`src/rtl/freq_gate_ctrl.sv`:
```
// ---------------------------------------------------------------------------
// freq_gate_ctrl
//   Measurement sequencer for the freq_measure counter block. It opens a gate
//   window of a selectable length (10 ms / 100 ms / 1 s, or auto-ranged),
//   waits for the edge count to settle, latches it, and scales it to Hz.
//   Measurements run single-shot on a start pulse, or back to back while
//   continuous is high.
//
// Handshake: start is a one-cycle request that is accepted only in IDLE
//   (busy=0); a start seen while busy=1 is dropped. freq_valid is a one-cycle
//   strobe with no back-pressure: freq_hz/overrange are valid in that cycle
//   and hold until the next strobe.
//
// Ports
//   clk_100kHz  in   1   system clock, rising edge
//   rst         in   1   synchronous reset, active-high
//   start       in   1   begin one measurement (ignored while busy)
//   continuous  in   1   re-arm automatically after each result
//   auto_range  in   1   gate chosen by auto-ranging; gate_sel ignored
//   gate_sel    in   2   0 = 10 ms, 1 = 100 ms, 2/3 = 1 s
//   freq_cnt    in   32  edge count from freq_measure
//   gate        out  1   gate window to freq_measure
//   busy        out  1   high in every state except IDLE
//   freq_hz     out  32  last scaled result (Hz)
//   freq_valid  out  1   one-cycle strobe when freq_hz updates
//   overrange   out  1   last result saturated to 32'hFFFF_FFFF
//   range_cur   out  2   gate range of the current/last measurement
//   state_dbg   out  3   current FSM state (debug visibility)
// ---------------------------------------------------------------------------
module freq_gate_ctrl #(
  parameter int unsigned CLK_HZ        = 100000,
  parameter int unsigned SETTLE_CYCLES = 4,
  parameter int unsigned AUTO_LO       = 100,
  parameter int unsigned AUTO_HI       = 60000
) (
  input  logic        clk_100kHz,
  input  logic        rst,
  input  logic        start,
  input  logic        continuous,
  input  logic        auto_range,
  input  logic [1:0]  gate_sel,
  input  logic [31:0] freq_cnt,
  output logic        gate,
  output logic        busy,
  output logic [31:0] freq_hz,
  output logic        freq_valid,
  output logic        overrange,
  output logic [1:0]  range_cur,
  output logic [2:0]  state_dbg
);

  typedef enum logic [2:0] {
    S_IDLE   = 3'd0,
    S_ARM    = 3'd1,
    S_GATE   = 3'd2,
    S_SETTLE = 3'd3,
    S_SCALE  = 3'd4
  } state_t;

  localparam logic [31:0] LEN0_M1   = 32'(CLK_HZ / 100 - 1);
  localparam logic [31:0] LEN1_M1   = 32'(CLK_HZ / 10 - 1);
  localparam logic [31:0] LEN2_M1   = 32'(CLK_HZ - 1);
  localparam logic [3:0]  SETTLE_M1 = 4'(SETTLE_CYCLES - 1);
  localparam logic [31:0] LO_TH     = 32'(AUTO_LO);
  localparam logic [31:0] HI_TH     = 32'(AUTO_HI);

  state_t      state;
  logic [31:0] gate_cnt;
  logic [3:0]  settle_cnt;
  logic [31:0] cnt_lat;

  logic [1:0]  sel_range;
  logic [1:0]  arm_range;
  logic [31:0] arm_len_m1;
  logic [35:0] cnt36;
  logic [35:0] prod;
  logic        ovf;
  logic [1:0]  next_auto;

  assign state_dbg = state;

  always_comb begin
    // gate_sel 3 is an alias of the 1 s range
    sel_range  = (gate_sel == 2'd3) ? 2'd2 : gate_sel;
    // auto mode keeps whatever range the previous result chose
    arm_range  = auto_range ? range_cur : sel_range;
    arm_len_m1 = LEN2_M1;
    case (arm_range)
      2'd0:    arm_len_m1 = LEN0_M1;
      2'd1:    arm_len_m1 = LEN1_M1;
      default: arm_len_m1 = LEN2_M1;
    endcase
  end

  // Scaling by shift-and-add; a 36-bit result with any of bits 35:32 set
  // does not fit freq_hz and is saturated.
  always_comb begin
    cnt36 = {4'd0, cnt_lat};
    prod  = cnt36;
    case (range_cur)
      2'd0:    prod = (cnt36 << 6) + (cnt36 << 5) + (cnt36 << 2);
      2'd1:    prod = (cnt36 << 3) + (cnt36 << 1);
      default: prod = cnt36;
    endcase
    ovf = |prod[35:32];
  end

  // Auto-range step: low counts lengthen the gate, high counts shorten it,
  // clamped at both ends.
  always_comb begin
    next_auto = range_cur;
    if (cnt_lat < LO_TH && range_cur < 2'd2)
      next_auto = range_cur + 2'd1;
    else if (cnt_lat > HI_TH && range_cur > 2'd0)
      next_auto = range_cur - 2'd1;
  end

  always_ff @(posedge clk_100kHz) begin
    if (rst) begin
      state      <= S_IDLE;
      gate       <= 1'b0;
      busy       <= 1'b0;
      freq_hz    <= 32'd0;
      freq_valid <= 1'b0;
      overrange  <= 1'b0;
      range_cur  <= 2'd2;
      gate_cnt   <= 32'd0;
      settle_cnt <= 4'd0;
      cnt_lat    <= 32'd0;
    end else begin
      freq_valid <= 1'b0;
      case (state)
        S_IDLE: begin
          if (start || continuous) begin
            state <= S_ARM;
            busy  <= 1'b1;
          end
        end
        S_ARM: begin
          range_cur <= arm_range;
          gate_cnt  <= arm_len_m1;
          gate      <= 1'b1;
          state     <= S_GATE;
        end
        S_GATE: begin
          // counter runs len-1 .. 0, so the gate is high for exactly len cycles
          if (gate_cnt == 32'd0) begin
            gate       <= 1'b0;
            settle_cnt <= SETTLE_M1;
            state      <= S_SETTLE;
          end else begin
            gate_cnt <= gate_cnt - 32'd1;
          end
        end
        S_SETTLE: begin
          if (settle_cnt == 4'd0) begin
            cnt_lat <= freq_cnt;
            state   <= S_SCALE;
          end else begin
            settle_cnt <= settle_cnt - 4'd1;
          end
        end
        S_SCALE: begin
          freq_hz    <= ovf ? 32'hFFFF_FFFF : prod[31:0];
          overrange  <= ovf;
          freq_valid <= 1'b1;
          if (auto_range)
            range_cur <= next_auto;
          if (continuous) begin
            state <= S_ARM;
          end else begin
            state <= S_IDLE;
            busy  <= 1'b0;
          end
        end
        default: begin
          state <= S_IDLE;
          gate  <= 1'b0;
          busy  <= 1'b0;
        end
      endcase
    end
  end

endmodule

```
`config.mk`:
```
export PLATFORM = ihp-sg13g2
export DESIGN_NAME = freq_gate_ctrl
export DESIGN_NICKNAME = d
export VERILOG_FILES = /design/src/rtl/freq_gate_ctrl.sv
export SDC_FILE = /design/constraint.sdc
export NUM_CORES = 1
export LEC_CHECK = 0
export BUFFER_PORTS_ARGS = -buffer_cell sg13g2_buf_2
export CAP_MARGIN = 20
export CORE_UTILIZATION = 37
export DETAILED_ROUTE_END_ITERATION = 16
export GPL_TIMING_DRIVEN = 0
export HOLD_SLACK_MARGIN = 0.03
export SLEW_MARGIN = 20
export SYNTH_ARGS = -nofsm -noshare
export SYNTH_HDL_FRONTEND = slang
export SYNTH_SLANG_ARGS = --single-unit
```
`constraint.sdc`:
```
create_clock -name clk_100kHz -period 2.66 [get_ports clk_100kHz]
set_input_delay 0.399 -clock clk_100kHz [delete_from_list [all_inputs] [get_ports clk_100kHz]]
set_output_delay 0.399 -clock clk_100kHz [all_outputs]
set_load 0.02 [all_outputs]
```
==> results, run 1 <==
- The flow ran to the end, but the final reports show violations.
- The checks that failed: max-fanout violations, negative setup slack.
- The worst setup path is of the reg -> reg kind.
- After detailed placement, the total cell area comes to 24200 sq um.
- The leakage power summed over all cells is 2030 nW.
- The floorplan die area is 76800 sq um.
- The hold violation count in the final report was 0.
- The largest net degree at the start of global routing is 17.
- Relative to the synthesized area, the layout overhead comes to 24.3%.
- Once routing completed, OpenROAD measured the worst setup slack at -0.0899 ns.
- The well tap count is 0.
- The worst register-to-register path begins at cnt_lat[14].
- The final layout contains routed wiring with a total length of 67.2 mm.
- In the synthesized netlist the dominant register cell turns out to be sg13g2_dfrbpq_1.
- The class of the most critical hold timing path is in -> reg.
- The number of synthesis warnings is 1.
- The number of top-level design ports is 80.
- The number of H-tree branching levels is 4.
- The clock passes through at most 2 buffers.
- The power density over the cells is 229 nW/um^2.
- The worst setup path is captured at a flop.
- The remaining global-route overflow is 0.
- Hold is met by 0.256 ns.
- TritonCTS built the clock tree.
- In this run the critical register-to-register path is captured at freq_hz[15].
- After layout, the minimum clock period comes to 2.75 ns.
- Counting the buffers created by CTS gives 17.
- The worst-margin pin slew is 0.405 ns.
- The initial core utilization is 0.377.
- The all-layer global routing usage is 0.111.
- Of the cells placed in the final design, the portion with a size suffix greater than 1 is 0.117.
- The number of vias after detailed routing is 15300.
- 0 antenna diodes ended up in the layout.
- Dividing the detail-routed wire length by the instance count gives 28.6 microns.
- The data arrival at the endpoint of the critical path is 2.92 ns.
- The startpoint kind of the worst setup timing path is a flop.
- The final-report max-slew violation count is 0.
- The final layout contains 2388 nets.
- Across the run, the number of max-cap violations was 0.
- The average instance area after synthesis is 11.6 sq um.
- In this run the remaining antenna-violating nets after routing total 0.
- The clock root buffer is sg13g2_buf_8.
- Buffers placed on the I/O ports in this run total 77.
- Measured against its own limit, the worst slew margin works out to 0.839.
- The maximum frequency from static timing analysis is 364 MHz.
- IR analysis of the VDD net gives a maximum drop of 5760 uV.
- Using the TritonRoute via totals, the vias-per-cell ratio works out to 6.51.
- Synthesis instantiated 35 different standard cells from the library.
- For the worst-skew pair, the clock arrives at the later sink with an insertion delay of 0.31 ns.
- Routability-driven placement finished with a final weighted congestion of 0.481.
- Setup repair after global routing could not meet its margin everywhere.
- The number of cells produced by synthesis is 1868.
- The die is 277 microns tall.
- Of the available clock period, the critical path in the final layout requires 1.03.
- For flop-to-flop paths, the worst setup slack is -0.09 ns.
- The HPWL after detailed placement is 51.9 mm.
- The number of max-fanout violations in the final report is 1.
- The initial detailed-routing violation count is 1138.
- The end point of the critical path is freq_hz[15].
- For this design, the sink count on the clock tree is 109.
- Across the routed clock network, the largest skew measured is 0.0118 ns.
- Before CTS, the worst setup slack after placement is -0.808 ns.
- The clock transition time at the flip-flop clock pins of the worst setup and hold paths is 0.04 ns.
- Hold repair after CTS inserted 0 buffers.
- The number of global-route vias before repair is 14300.
- The width of the die is 277 microns.
- The first global-routing pass estimated 100 mm of wire.
- The total iterations of the first detailed-routing run is 5.
- The final setup violation count is 30.
- With fillers left out, the area of the finished cells amounts to 27000 sq um.
- After floorplanning, the core was divided into 63 placement rows.
- The initial antenna violation count came to 0.
- The critical-path maximum fanout is 8.
- Counting cells, the worst reg-to-reg path comes to 21.
- The area of the core is 57500 sq um.
- The sequential area share after synthesis is 0.246.
- The post-route DRC violation count is 0.
- The required time of the critical path is 2.83 ns.
- After synthesis the netlist holds a flip-flop and latch count of 109.
- In this run the worst setup path begins at cnt_lat[14].
- The summed instance area of the synthesized netlist is 21700 sq um.
-- Yosys cell counts, drive strengths merged (32+ instances only) --
library cell,count,area share
inv,59,0.015
a221oi,32,0.021
nor2,174,0.058
a21o,36,0.021
o21ai,224,0.094
a21oi,219,0.092
nand2,249,0.083
xnor2,86,0.058
and2,40,0.017
buf,236,0.092
nand3,75,0.031
dfrbpq,109,0.25
nor3,62,0.027
a22oi,58,0.029
-- sequential cells by signal (all words and copies together) (netlist names) --
register / flops
busy: 1
cnt_lat: 32
freq_hz: 32
freq_valid: 1
gate: 1
gate_cnt: 32
overrange: 1
range_cur: 2
settle_cnt: 4
state_dbg: 3
-- where the power goes --
part / total [mW] / switching (mW) / internal (mW)
combinational: 2.20 / 1.36 / 0.842
sequential: 2.52 / 0.0711 / 2.45
clock: 1.44 / 0.536 / 0.906
-- worst min path at each step --
stage / from / endpoint / slack (ns) / cells past startpoint
after floorplan: gate_cnt[25] / gate_cnt[25] / 0.27 / 1
after global placement: settle_cnt[3] / settle_cnt[3] / 0.29 / 1
after detailed placement: settle_cnt[3] / settle_cnt[3] / 0.29 / 1
after CTS: freq_cnt[24] / cnt_lat[24] / 0.22 / 3
after global routing: freq_cnt[28] / cnt_lat[28] / 0.20 / 3
final: freq_cnt[28] / cnt_lat[28] / 0.26 / 3
-- metal layers --
layer,routed length [microns],vias to the layer above,GRT usage,part of all wire
Metal4,6720,28,0.0136,0.10
Metal3,28500,916,0.170,0.42
Metal5,208,-,0,0.0031
Metal2,31800,7017,0.273,0.47
Metal1,-,7333,-,-
-- through the flow --
step	util	instances	TNS, ns	power [mW]
6_report	0.469	2350	-1.74	6.17
5_1_grt	0.469	2350	-5.35	6.46
4_1_cts	0.450	2293	0	5.97
3_5_place_dp	0.421	2199	-22.90	4.47
2_1_floorplan	-	1976	0	3.84
3_3_place_gp	0.403	2053	-1.67	4.33
-- cell type report --
class | instances | area [sq um]
buffer | 222 | 1960
clock buffer | 17 | 749
clock inverter | 3 | 16.3
fill | 3636 | 30500
inverter | 59 | 343
multi-input combinational | 1463 | 14300
sequential | 109 | 5350
tie | 109 | 791
timing repair buffer | 368 | 3430
-- what timing repair did --
item                                    4_1_cts  5_1_grt
endpoints found under the setup margin       36       55
pin swaps                                    35       87
setup buffers                                78       75
gates resized for setup                      87      106
-- layout by cell type, fill, tap and decap left out, types with 12 or more instances in the layout --
cell               n
sg13g2_xnor2_1    86
sg13g2_a21oi_1   186
sg13g2_a21oi_2    33
sg13g2_xor2_1     30
sg13g2_buf_1     404
sg13g2_o21ai_1   224
sg13g2_nor2_1    165
sg13g2_tiehi     109
sg13g2_and2_1     40
sg13g2_mux2_1     19
sg13g2_buf_2     125
sg13g2_dfrbpq_1  104
sg13g2_buf_4      27
sg13g2_nand4_1    21
sg13g2_nor4_1     18
sg13g2_or2_1      23
sg13g2_a221oi_1   32
sg13g2_nor2b_1    17
sg13g2_buf_8      29
sg13g2_inv_1      56
sg13g2_a21o_1     36
sg13g2_nor3_1     57
sg13g2_nand2b_1   31
sg13g2_nand2_1   241
sg13g2_nand3_1    75
sg13g2_buf_16     22
sg13g2_or4_1      12
sg13g2_a22oi_1    58
-- cells by family (layout without fill, tap and decap cells) --
group | after synthesis | after routing | share of synthesized area
other | 1 | 109 | 0.000335
buffers and inverters | 295 | 669 | 0.107
AO/OA/AOI/OAI | 569 | 569 | 0.257
multiplexers | 19 | 19 | 0.0159
flip-flops | 109 | 109 | 0.246
AND/OR/NAND/NOR | 759 | 759 | 0.296
XOR/XNOR | 116 | 116 | 0.0777
-- critical path, cell delays in order, from the launching register on --
cell and delay, ns:
sg13g2_dfrbpq_2 0.22, sg13g2_buf_4 0.11, sg13g2_buf_8 0.09, sg13g2_xnor2_1 0.10, sg13g2_buf_1 0.09, sg13g2_buf_1 0.06
sg13g2_a21oi_1 0.08, sg13g2_a22oi_1 0.12, sg13g2_a221oi_1 0.16, sg13g2_buf_2 0.13, sg13g2_buf_1 0.08, sg13g2_a21oi_1 0.03
sg13g2_or4_1 0.28, sg13g2_nor2_2 0.10, sg13g2_a21oi_2 0.10, sg13g2_nor4_2 0.18, sg13g2_or4_1 0.20, sg13g2_nand3_1 0.12
sg13g2_buf_4 0.12, sg13g2_buf_8 0.08, sg13g2_buf_16 0.07, sg13g2_o21ai_1 0.08
No activity file was read; power rests on OpenSTA's default activity.
==> run 2: changes to the inputs <==
CORE_UTILIZATION = 53   (was 37)
PLACE_DENSITY = 0.71   (was unset)
==> run 2 against run 1 <==
Against the previous run: the run still ends with max-fanout violations, negative setup slack unresolved; sequential cell count is the same; global-route usage grew 3.6 points; critical path depth grew 1; non-clock buffer count shrank 8; via count grew 1.0%; sequential share of layout area is essentially flat; final cell count shrank 0.34%; worst setup slack lost 0.037 ns; die area shrank 27%; first-iteration DRC count grew 43%; count of clock-buffer cells in the layout is the same; largest power group unchanged.
==> results, run 2 (synthesis results as in run 1) <==
- The number of max-capacitance violations reported is 0 (unchanged).
- The cell with the largest stage delay on the worst path is sg13g2_nor4_2.
- The area of the multi-input gates is 14200 sq um (-0.63%).
- The final setup violation count was 18 (-40%).
- The family with the most delay on the worst path is simple AND/OR/NAND/NOR gates.
- The number of hold-repair buffers added at the cts stage is 0 (unchanged).
- The routability congestion estimate from global placement is 0.498 (+3.5%).
- The utilization after layout is 0.666 (+0.197).
- The worst path setup slack after routing was -0.127 ns (-0.0373 ns).
- The post-route total power is 6.12 mW (-0.81%).
- The power density over the cells was 227 nW/um^2 (-0.61%).
- The final reports fail on max-fanout violations, negative setup slack.
- The diode insertion count for antenna repair is 0 (unchanged).
- The final-report max-slew violation count is 0 (unchanged).
- The clock latency on the worst-skew pair is 0.30 ns (about the same).
- The number of global-route vias before repair was 14300 (-0.014%).
- The data arrival at the endpoint of the critical path was 2.93 ns (about the same).
- The number of buffers inserted by port buffering was 77 (unchanged).
- By instance count, the cell type seen most on the critical path is sg13g2_nand3_1.
- The final antenna-violating net count came to 0 (unchanged).
- The initial core utilization is 0.537 (+0.160).
- The standard-cell row count is 53 (-16%).
- The number of buffers added by the clock tree synthesis step is 17 (unchanged).
- The post-route DRC violation count came to 0 (unchanged).
- The fraction of final layout cells sized beyond drive strength 1 is 0.112 (-0.00515).
- The number of H-tree branching levels came to 4 (unchanged).
- The worst voltage drop across the vdd grid came to 5330 uV (-7.5%).
- The library cells used most frequently in the layout, excluding fill and tap cells, are sg13g2_buf_1 (393), sg13g2_nand2_1 (242), sg13g2_o21ai_1 (224).
- The hold slack is 0.263 ns (+0.00723 ns).
- The clock tree from TritonCTS is built.
- The number of top-level design ports was 80 (unchanged).
- The width of the die is 237 microns (-14%).
- The final critical path time including I/O delays and setup is 2.79 ns (+0.0373 ns).
- The final worst-path cycle share was 1.05 (+0.0140).
- The area of the core is 40400 sq um (-30%).
- The tree is rooted in a sg13g2_buf_8.
- The routed wire length is 64.9 mm (-3.5%).
- The floorplan die area is 56300 sq um (-27%).
- Walking the worst path, the cells encountered are buf_2 -> xnor2_1 -> or4_1 -> nand3_1 -> buf_4 -> a221oi_1 -> nand4_1 -> buf_2 -> nand4_1 -> buf_2 -> nand3_1 -> buf_4 -> nand3_1 -> buf_8 -> a21oi_2 -> nor4_2 -> or4_1 -> nand3_1 -> buf_4 -> buf_8 -> buf_16 -> o21ai_1.
- The all-layer global routing usage is 0.147 (+0.0361).
- The critical-path maximum fanout was 8 (unchanged).
- The hold violation count in the final report is 0 (unchanged).
- The final cell count without fillers is 2342 (-0.34%).
- The count of filler cells inserted in the layout is 2178 (-40%).
- The worst clock skew on the final layout is 0.0106 ns (-0.00117 ns).
- The total iterations of the first detailed-routing run came to 5 (unchanged).
- The relative slew slack came to 0.836 (-0.00260).
- The post-route cell area is 26900 sq um (-0.20%).
- The required time of the critical path is 2.81 ns (-0.02 ns).
- The remaining global-route overflow is 0 (unchanged).
- The worst setup timing slack at the placement stage came to -0.900 ns (-0.0920 ns).
- The placement-stage cell area came to 24200 sq um (unchanged).
- The worst-margin pin slew is 0.411 ns (+0.00653 ns).
- The largest net degree at the start of global routing is 17 (unchanged).
- The area added between synthesis and finish is 24.1%.
- The endpoint type of the worst setup path is a flop.
- The startpoint kind of the worst setup timing path is a flop.
- The initial antenna violation count was 0 (unchanged).
- The library cell used most frequently in the layout, excluding fill and tap cells, is sg13g2_buf_1.
- The via density per instance is 6.60 (+1.4%).
- The well tap count is 0 (unchanged).
- The area used by sequential logic in the layout is 5350 sq um (about the same).
- The final total negative setup slack is -0.759 ns (+0.982 ns).
- The number of max-fanout violations in the final report was 1 (unchanged).
- The number of buffers on the longest clock path is 2 (unchanged).
- The run finished, with violations left.
- The clock transition time at the flip-flop clock pins of the worst setup and hold paths is 0.03 ns (about the same).
- The number of nets in the finished design is 2380 (-0.34%).
- The leakage power summed over all cells came to 991 nW (-51%).
- The type of the worst setup path is reg -> reg.
- The maximum frequency from static timing analysis is 359 MHz (-1.3%).
- The min-delay analysis places its worst path in the category in -> reg.
- The initial detailed-routing violation count came to 1628 (+43%).
- The delay contributed by the slowest stage of the critical path is 0.19 ns (-0.09 ns).
- The sum of buffers and inverters on the critical path came to 9 (unchanged).
- The total number of clock tree sinks came to 109 (unchanged).
- Setup repair after global routing could not meet its margin everywhere.
- The largest registers in the layout are cnt_lat x32, freq_hz x32, gate_cnt x32.
- The detailed-placement wirelength estimate is 49.1 mm (-5.3%).
- The chip height is 237 microns (-14%).
- The number of vias after detailed routing came to 15500 (+1.0%).
- The first-pass GRT wire length is 97.2 mm (-3.1%).
- The number of placed instances with taps included is 2199 (unchanged).
- The wire length per cell after detailed routing is 27.7 microns (-3.2%).
==> run 2: report_power, final <==
part           internal [mW]  switching, mW  total (mW)
sequential              2.45         0.0732        2.53
clock                  0.905          0.529        1.43
combinational          0.836           1.32        2.16
==> run 2: metal layers <==
metal   wire length (microns)  track usage  vias up
Metal3                  27900        0.231     1038
Metal1                      -            -     7316
Metal4                   7090      0.00835       39
Metal2                  29600        0.363     7060
Metal5                    284            0        -
==> run 2: worst reg2reg max path: cells and delay by family, from the launching register on <==
kind,cells,stage delay [ns]
AO/OA/AOI/OAI,3,0.40
XOR/XNOR,1,0.16
buffers and inverters,9,0.88
flip-flops,1,0.18
AND/OR/NAND/NOR,9,1.03
==> run 2: timing repair <==
| item | 4_1_cts | 5_1_grt |
|---|---|---|
| resized for setup | 79 | 106 |
| pin swaps | 31 | 86 |
| endpoints found under the setup margin | 42 | 53 |
| setup buffers | 81 | 62 |
==> run 2: layout make-up <==
class,instances,share of cell area
Multi-Input combinational cell,1463,0.529
Sequential cell,109,0.199
Timing Repair Buffer,357,0.125
Buffer,225,0.0767
Tie cell,109,0.0294
Clock buffer,17,0.0279
Inverter,59,0.0127
Clock inverter,3,0.000607
==> run 2: path summary, 6_finish.rpt <==
path	from	end	slack, ns	cells past startpoint
setup reg to reg	cnt_lat[2]	freq_hz[25]	-0.13	22
hold / removal	freq_cnt[24]	cnt_lat[24]	0.26	3
setup / recovery	cnt_lat[2]	freq_hz[25]	-0.13	22
hold reg to reg	gate_cnt[31]	gate_cnt[31]	0.30	2
==> run 3: changes to the inputs <==
CORE_MARGIN = 22   (was unset)
CORE_UTILIZATION = 45   (was 53)
PLACE_DENSITY = unset   (was 0.71)
==> run 3 against run 2 <==
Against the previous run: the flow still finishes with violations (max-fanout violations, negative setup slack); fmax decreased by 1.7%; count of clock-buffer cells in the layout unchanged; first-iteration DRC count decreased by 33%; clock skew increased by 0.011 ns; highest routed layer unchanged; sequential power about the same; critical endpoint is now freq_hz[24]; die area increased by 23%; hold slack got worse by 0.0062 ns; total power increased by 0.23%; worst setup slack got worse by 0.049 ns.
==> results, run 3 (synthesis results as in run 1) <==
- The run finished, with violations left.
- The final reports fail on max-fanout violations, negative setup slack.
- The initial detailed-routing violation count was 1093 (-33%).
- In the final layout, the registers with the most flip-flops are cnt_lat x32, freq_hz x32, gate_cnt x32.
- The number of max-fanout violations in the final report is 1 (unchanged).
- The final antenna-violating net count was 0 (unchanged).
- The worst register-to-register path ends at freq_hz[24].
- The final-report max-slew violation count is 0 (unchanged).
- The width of the die came to 264 microns (+11%).
- The utilization after layout is 0.556 (-0.110).
- The area of the core is 47300 sq um (+17%).
- The tightest min-delay check is of the in -> reg type.
- The launch point of the worst reg-to-reg path is cnt_lat[2].
- The initial core utilization is 0.459 (-0.0781).
- Leaving out fill and tap cells, the most frequent cell in the layout is sg13g2_buf_1.
- Setup repair after global routing could not meet its margin everywhere.
- The number of max-capacitance violations reported is 0 (unchanged).
- The endpoint type of the worst setup path is a flop.
- The diode insertion count for antenna repair came to 0 (unchanged).
- The worst path setup slack after routing is -0.176 ns (-0.0490 ns).
- The final setup violation count is 29 (+11).
- The setup slack of the worst register-to-register path is -0.18 ns (-0.05 ns).
- The total number of clock tree sinks is 109 (unchanged).
- Compared with the post-synthesis result, the final layout area differs by 21.1%.
- The most critical setup path has its startpoint at cnt_lat[2].
- The startpoint kind of the worst setup timing path is a flop.
- The number of hold-repair buffers added at the cts stage came to 0 (unchanged).
- The standard-cell row count is 57 (+7.5%).
- The instance count along the most critical hold path is 3 (unchanged).
- The critical-path maximum fanout came to 8 (unchanged).
- The final critical path time including I/O delays and setup came to 2.84 ns (+0.0490 ns).
- The initial antenna violation count is 0 (unchanged).
- The leakage power summed over all cells is 1430 nW (+44%).
- The routed wire length is 65.4 mm (+0.78%).
- The wire length the detailed router placed on Metal2 was 30.8 mm (+3.9%).
- The area used by sequential logic in the layout came to 5350 sq um (unchanged).
- The hold slack was 0.257 ns (-0.00621 ns).
- The total iterations of the first detailed-routing run is 7 (+2).
- The wire length per cell after detailed routing is 28.6 microns (+3.1%).
- The worst-margin pin slew is 0.409 ns (-0.00218 ns).
- The Metal4 wirelength from detailed routing is 5.88 mm (-17%).
- The post-route DRC violation count was 0 (unchanged).
- The hold path startpoint is freq_cnt[28].
- The total Metal3 wirelength after detailed routing was 28.5 mm (+2.2%).
- The required time of the critical path is 2.81 ns (about the same).
- The via density per instance is 6.54 (-0.86%).
- The power density over the cells is 233 nW/um^2 (+2.6%).
- The number of vias after detailed routing is 15000 (-3.1%).
- The cell sitting at the root of the clock tree is a sg13g2_buf_8.
- The data arrival at the endpoint of the critical path came to 2.99 ns (+0.06 ns).
- The well tap count is 0 (unchanged).
- The detailed-placement wirelength estimate is 51.3 mm (+4.3%).
- The clock transition time at the flip-flop clock pins of the worst setup and hold paths is 0.03 ns (about the same).
- The area of the multi-input gates is 14300 sq um (+0.37%).
- In this run the worst setup path terminates at freq_hz[24].
- The maximum frequency from static timing analysis is 353 MHz (-1.7%).
- The post-route total power was 6.13 mW (+0.23%).
- The number of global-route vias before repair came to 14100 (-1.3%).
- The top cell types in the final layout, fill and taps aside, are sg13g2_buf_1 (342), sg13g2_nand2_1 (244), sg13g2_o21ai_1 (224).
- The relative slew slack is 0.837 (+0.000870).
- The number of buffers inserted by port buffering is 77 (unchanged).
- The path depth of the worst reg2reg path was 22 (unchanged).
- The routability congestion estimate from global placement came to 0.492 (-1.2%).
- The number of nets in the finished design was 2327 (-2.2%).
- The worst clock skew on the final layout came to 0.0221 ns (+0.0115 ns).
- The type of the worst setup path is reg -> reg.
- The hold violation count in the final report is 0 (unchanged).
- The fraction of final layout cells sized beyond drive strength 1 was 0.116 (+0.00434).
- The floorplan die area is 69400 sq um (+23%).
- The count of filler cells inserted in the layout is 2843 (+31%).
- The clock latency on the worst-skew pair is 0.31 ns (about the same).
- The post-route cell area is 26300 sq um (-2.4%).
- The number of buffers on the longest clock path was 2 (unchanged).
- The final worst-path cycle share is 1.07 (+0.0184).
- The worst voltage drop across the vdd grid is 4760 uV (-11%).
- The chip height is 264 microns (+11%).
- The first-pass GRT wire length is 98.0 mm (+0.84%).
- The remaining global-route overflow is 0 (unchanged).
- The clock tree from TritonCTS is built.
- The all-layer global routing usage came to 0.121 (-0.0266).
- The number of top-level design ports was 80 (unchanged).
- The number of H-tree branching levels was 4 (unchanged).
- The placement-stage cell area is 24200 sq um (unchanged).
- The number of buffers added by the clock tree synthesis step is 17 (unchanged).
- The largest net degree at the start of global routing came to 17 (unchanged).
-- run 3: cell count changes in the layout (fill, tap and decap cells not counted), sizes merged --
cell,delta
buf,-53
-- run 3: worst max-delay path, cell delays in order, from the launching register on --
cell,delay [ns]
sg13g2_dfrbpq_2,0.19
sg13g2_xnor2_1,0.16
sg13g2_or4_1,0.24
sg13g2_nand3_1,0.05
sg13g2_buf_4,0.11
sg13g2_nand3_1,0.11
sg13g2_nand4_1,0.07
sg13g2_buf_2,0.09
sg13g2_buf_4,0.09
sg13g2_nand4_1,0.21
sg13g2_nand3_1,0.16
sg13g2_nand3_1,0.15
sg13g2_buf_8,0.11
sg13g2_a21oi_2,0.10
sg13g2_nor4_2,0.08
sg13g2_buf_1,0.08
sg13g2_o21ai_1,0.09
sg13g2_buf_2,0.10
sg13g2_nand3_1,0.07
sg13g2_buf_4,0.11
sg13g2_buf_8,0.09
sg13g2_buf_16,0.08
sg13g2_o21ai_1,0.15
-- run 3: cell type report --
type,instances,area share
clock buffer,17,0.0285
clock inverter,3,0.000622
tie,109,0.0301
timing repair buffer,306,0.106
multi-input combinational,1463,0.544
inverter,59,0.0126
buffer,223,0.0745
sequential,109,0.204
-- run 3: routing by layer --
metal,share of wire,GRT usage
Metal4,0.090,0.00659
Metal2,0.47,0.297
Metal3,0.44,0.191
Metal5,0.0032,0.0000994
-- run 3: power by group --
group,total [mW],switching [mW],internal [mW]
Combinational,2.15,1.33,0.812
Clock,1.45,0.548,0.905
Sequential,2.53,0.0785,2.45
Total,6.13,1.96,4.17
-- run 3: repair_timing --
item	4_1_cts	5_1_grt
gates resized for setup	80	76
pin swaps	36	51
hold endpoints to repair	0	0
endpoints found under the setup margin	47	51
setup buffers	53	38
-- run 3: stage by stage --
stage / cells / setup WS (ns) / setup TNS (ns)
detailed placement: 2199 / -0.884 / -23.83
floorplan: 1976 / 0.249 / 0
CTS: 2270 / -0.0196 / -0.0355
global route: 2289 / -0.282 / -6.99
finish: 2289 / -0.176 / -1.89
global placement: 2053 / -0.184 / -2.06
-- run 3: worst min-delay path by stage --
stage	to	slack [ns]
2_1_floorplan	gate_cnt[25]	0.27
3_3_place_gp	gate_cnt[31]	0.29
3_5_place_dp	settle_cnt[3]	0.29
4_1_cts	cnt_lat[24]	0.22
5_1_grt	cnt_lat[28]	0.20
6_report	cnt_lat[28]	0.26
